--- src/rtl/countdown_counter.sv ---
// countdown_counter: start-triggered down-counter.
// An accepted start in IDLE loads q with LOAD_VAL; q then decrements once per
// clock and the block returns to IDLE (ready=1) on the edge that takes q to 0.
// Optional feature macro: COUNTER_RETRIGGER_EN (start during COUNT reloads q).
module countdown_counter #(
    parameter int WIDTH    = 5,
    parameter int LOAD_VAL = 2**WIDTH - 1
) (
    input  logic             clk,
    input  logic             rst,
    input  logic             start,
    output logic             ready,
    output logic [WIDTH-1:0] q
);

    localparam logic [WIDTH-1:0] LP_LOAD = WIDTH'(LOAD_VAL);
    localparam logic [WIDTH-1:0] LP_ONE  = WIDTH'(1);

    typedef enum logic {
        S_IDLE  = 1'b0,
        S_COUNT = 1'b1
    } state_t;

    state_t           r_state;
    state_t           w_state_nxt;
    logic [WIDTH-1:0] r_q;
    logic [WIDTH-1:0] w_q_nxt;

    // State and count registers; reset forces IDLE with a zero count.
    always_ff @(posedge clk or posedge rst) begin
        if (rst) begin
            r_state <= S_IDLE;
            r_q     <= '0;
        end else begin
            r_state <= w_state_nxt;
            r_q     <= w_q_nxt;
        end
    end

    // Next-state and next-count decode; the count leaves COUNT on the q==1 edge.
    always_comb begin
        w_state_nxt = r_state;
        w_q_nxt     = r_q;
        case (r_state)
            S_IDLE: begin
                if (start) begin
                    w_q_nxt     = LP_LOAD;
                    w_state_nxt = S_COUNT;
                end else begin
                    w_q_nxt = '0;
                end
            end
            S_COUNT: begin
`ifdef COUNTER_RETRIGGER_EN
                if (start) begin
                    w_q_nxt = LP_LOAD;
                end else
`endif
                if (r_q > LP_ONE) begin
                    w_q_nxt = r_q - LP_ONE;
                end else begin
                    w_q_nxt     = '0;
                    w_state_nxt = S_IDLE;
                end
            end
            default: begin
                w_q_nxt     = '0;
                w_state_nxt = S_IDLE;
            end
        endcase
    end

    // Outputs come straight from the registers; no path from start.
    assign ready = (r_state == S_IDLE);
    assign q     = r_q;

endmodule

--- config.mk ---
export PLATFORM = ihp-sg13g2
export DESIGN_NAME = countdown_counter
export DESIGN_NICKNAME = d
export VERILOG_FILES = /design/src/rtl/countdown_counter.sv
export SDC_FILE = /design/constraint.sdc
export NUM_CORES = 1
export LEC_CHECK = 0
export ABC_AREA = 1
export BUFFER_PORTS_ARGS = -buffer_cell sg13g2_buf_4
export CORE_AREA = 20 20 83 86
export DETAILED_ROUTE_END_ITERATION = 10
export DIE_AREA = 0 0 103 106
export SKIP_CTS_REPAIR_TIMING = 1
export SLEW_MARGIN = 20
export SYNTH_ARGS = -nofsm -noshare
export SYNTH_HDL_FRONTEND = slang
export SYNTH_SLANG_ARGS = --single-unit
--- constraint.sdc ---
create_clock -name clk -period 0.8 [get_ports clk]
set_input_delay 0.08 -clock clk [delete_from_list [all_inputs] [get_ports clk]]
set_output_delay 0.08 -clock clk [all_outputs]
set_load 0.01 [all_outputs]
==> impl_metrics.csv <==
group,metric,value,unit
worst_setup_path,worstPathMaxFanout,5,
layout,drive_above_1_share,37.0,%
placement,dp_hpwl,772,um
yosys,synth.cell_area,533,um^2
yosys,synth_commonest_cells,"nand2_1 (8), dfrbpq_1 (6), inv_1 (5), nor2_1 (5), nor2_2 (3)",
yosys,synth_nets,38,
placement,numPortBuffers,8,
route,dr_total_vias,237,
global_routing,grt_pass1_vias,252,
route,dr.max_layer_used,"Metal4",
min_path,holdPathStages,3,
timing,setup_violations,0,
die,start_util,14.1,%
timing,min_period,657,ps
yosys,ys_seq_area_share,55.1,%
worst_setup_path,crit_chain,"nor2_2 > nand2_1 > nand2_1 > nor2_1 > nor2_2",
worst_setup_path,crit_path_top_delay_cell,"dfrbpq_1",
yosys,syn_inst,35,
layout,final_cell_area,677,um^2
power,vdd_drop_max,6.52,mV
layout,utilization,17.9,%
cts,clock_latency,140,ps
layout,nets,51,
die,die_w,103,um
worst_setup_path,cp_num_cells,5,
layout,synthToLayoutAreaGrowth,26.9,%
route,antenna_left,0,
timing,max_freq,1520,MHz
cts,cts-root-buf,"buf_2",
global_routing,grt_pass1_wl,1450,um
cts,clock-sinks,6,
die,dieArea,0.0109,mm^2
worst_setup_path,worst-path-buf-inv,0,
placement,dpl_cell_area,650,um^2
flow_run,drv_cap,0,
global_routing,grt_use_total,1.44,%
route,wl,914,um
worst_setup_path,reg2regPathDepth,5,
timing,drv_fanout,0,
timing,relSlewSlack,93.5,%
worst_setup_path,path_class,"reg2reg",
timing,totalNegativeSetupSlack,0,ps
route,metal4_length,15,um
worst_setup_path,startpoint_type,"flop",
placement,place_inst,43,
route,first_pass_iters,4,
power,leakage,194,nW
run_status,status,"complete, no violations",
worst_setup_path,max_stage_delay,210,ps
cts,cts_buffers,3,
die,taps,0,
route,route.metal3.wl,456,um
route,via_per_inst,5.15,
cts,cts.clk_slew.worst_paths,40,ps
yosys,yosysTopAreaCell,"dfrbpq_1",
route,drc_errors,0,
timing,tightestPinTransition,164,ps
global_routing,overflow,0,
route,wl_metal2,441,um
cts,ctsLongestPathBuffers,2,
layout,antenna_cells,0,
timing,layout_setup_ws,143,ps
die,io_pins,9,
yosys,yosysMostFrequentCell,"nand2_1",
layout,fin_cells,46,
timing,finalMaxSlewViolations,0,
timing,fin_skew,1.32,ps
die,die_h,106,um
yosys,avgSynthCellArea,15.2,um^2
timing,finalHoldViolCount,0,
route,drt_iter0_markers,25,
yosys,synth_top_area_share,55.1,%
min_path,hold_path_class,"in2reg",
power,powerDensity,2000,mW/mm^2
placement,place_congestion,0.473,
placement,dp_slack,145,ps
cts,h-tree-depth,1,
worst_setup_path,end_kind,"flop",
worst_setup_path,critPathTopFamily,"simple AND/OR/NAND/NOR gates",
worst_setup_path,critPathRequiredTime,830,ps
timing,fin_crit_sh,82.1,%
die,coreArea,0.00377,mm^2
yosys,synth.distinct_cells,12,
die,rows,16,
global_routing,antenna_found_initial,0,
yosys,synthTopCellsByArea,"dfrbpq_1 (55%), nand2_1 (11%), nor2_1 (6.8%)",
yosys,ys.flop_type,"dfrbpq_1",
timing,rsz0062_at_grt,"false",
worst_setup_path,cp.arrival,690,ps
yosys,synth_warnings,1,
global_routing,grt_max_degree,7,
route,wl_per_cell,19.9,um
cts,cts_tree,"done",
yosys,synth-seq-cells,6,
layout,nFillCells,284,
==> worst min-delay path: cells and delay by family <==
kind,cells,cell delay (ps)
buffers and inverters,1,60
AND/OR/NAND/NOR,2,110
==> routing by layer <==
layer / GRT usage, % / vias to the layer above
Metal3: 2.67 / 4
Metal2: 3.13 / 100
Metal5: 0 / -
Metal1: - / 133
Metal4: 0 / 0
==> sequential cells by signal (all words and copies together) (netlist names) <==
| name | flops |
|---|---|
| q | 5 |
| r_state | 1 |
==> report_power, final <==
group	total (mW)	internal, mW	switching [mW]
clock network	0.138	0.0735	0.0645
registers	0.699	0.610	0.0890
logic	0.518	0.269	0.249
==> layout make-up <==
type | count | area (um^2) | area share, %
Sequential cell | 6 | 294 | 43.4
Multi-Input combinational cell | 23 | 201 | 29.8
Timing Repair Buffer | 8 | 116 | 17.2
Inverter | 6 | 38.1 | 5.63
Clock buffer | 3 | 27.2 | 4.02
==> worst paths after layout <==
| path | slack (ps) | to | from |
|---|---|---|---|
| setup / recovery | 140 | q[3] | q[1] |
| hold / removal | 130 | q[4] | start |
| setup reg to reg | 140 | q[3] | q[1] |
| hold reg to reg | 320 | q[4] | q[4] |
| max in group asynchronous | 520 | r_state | rst |
| min in group asynchronous | 260 | q[4] | rst |
==> cell families after synthesis <==
logic type             synth area share [%]
and+or+nand+nor                        33.3
DFF                                    55.1
buffers and inverters                  7.14
AOI/OAI and AO/OA                      4.42
==> through the flow <==
step | power [mW] | hold slack [ps]
finish | 1.36 | 134
global route | 1.46 | 131
CTS | 1.37 | 130
detailed placement | 1.23 | 288
global placement | 1.23 | 286
floorplan | 0.996 | 207
==> placed cells by master (no fill, tap or decap), types with 2 or more instances in the layout <==
cell	count
nand2_1	8
buf_4	8
dfrbpq_1	6
nor2_1	5
inv_1	5
nor2_2	3
buf_2	3
nor2b_1	2
No activity file was read; power rests on OpenSTA's default activity.
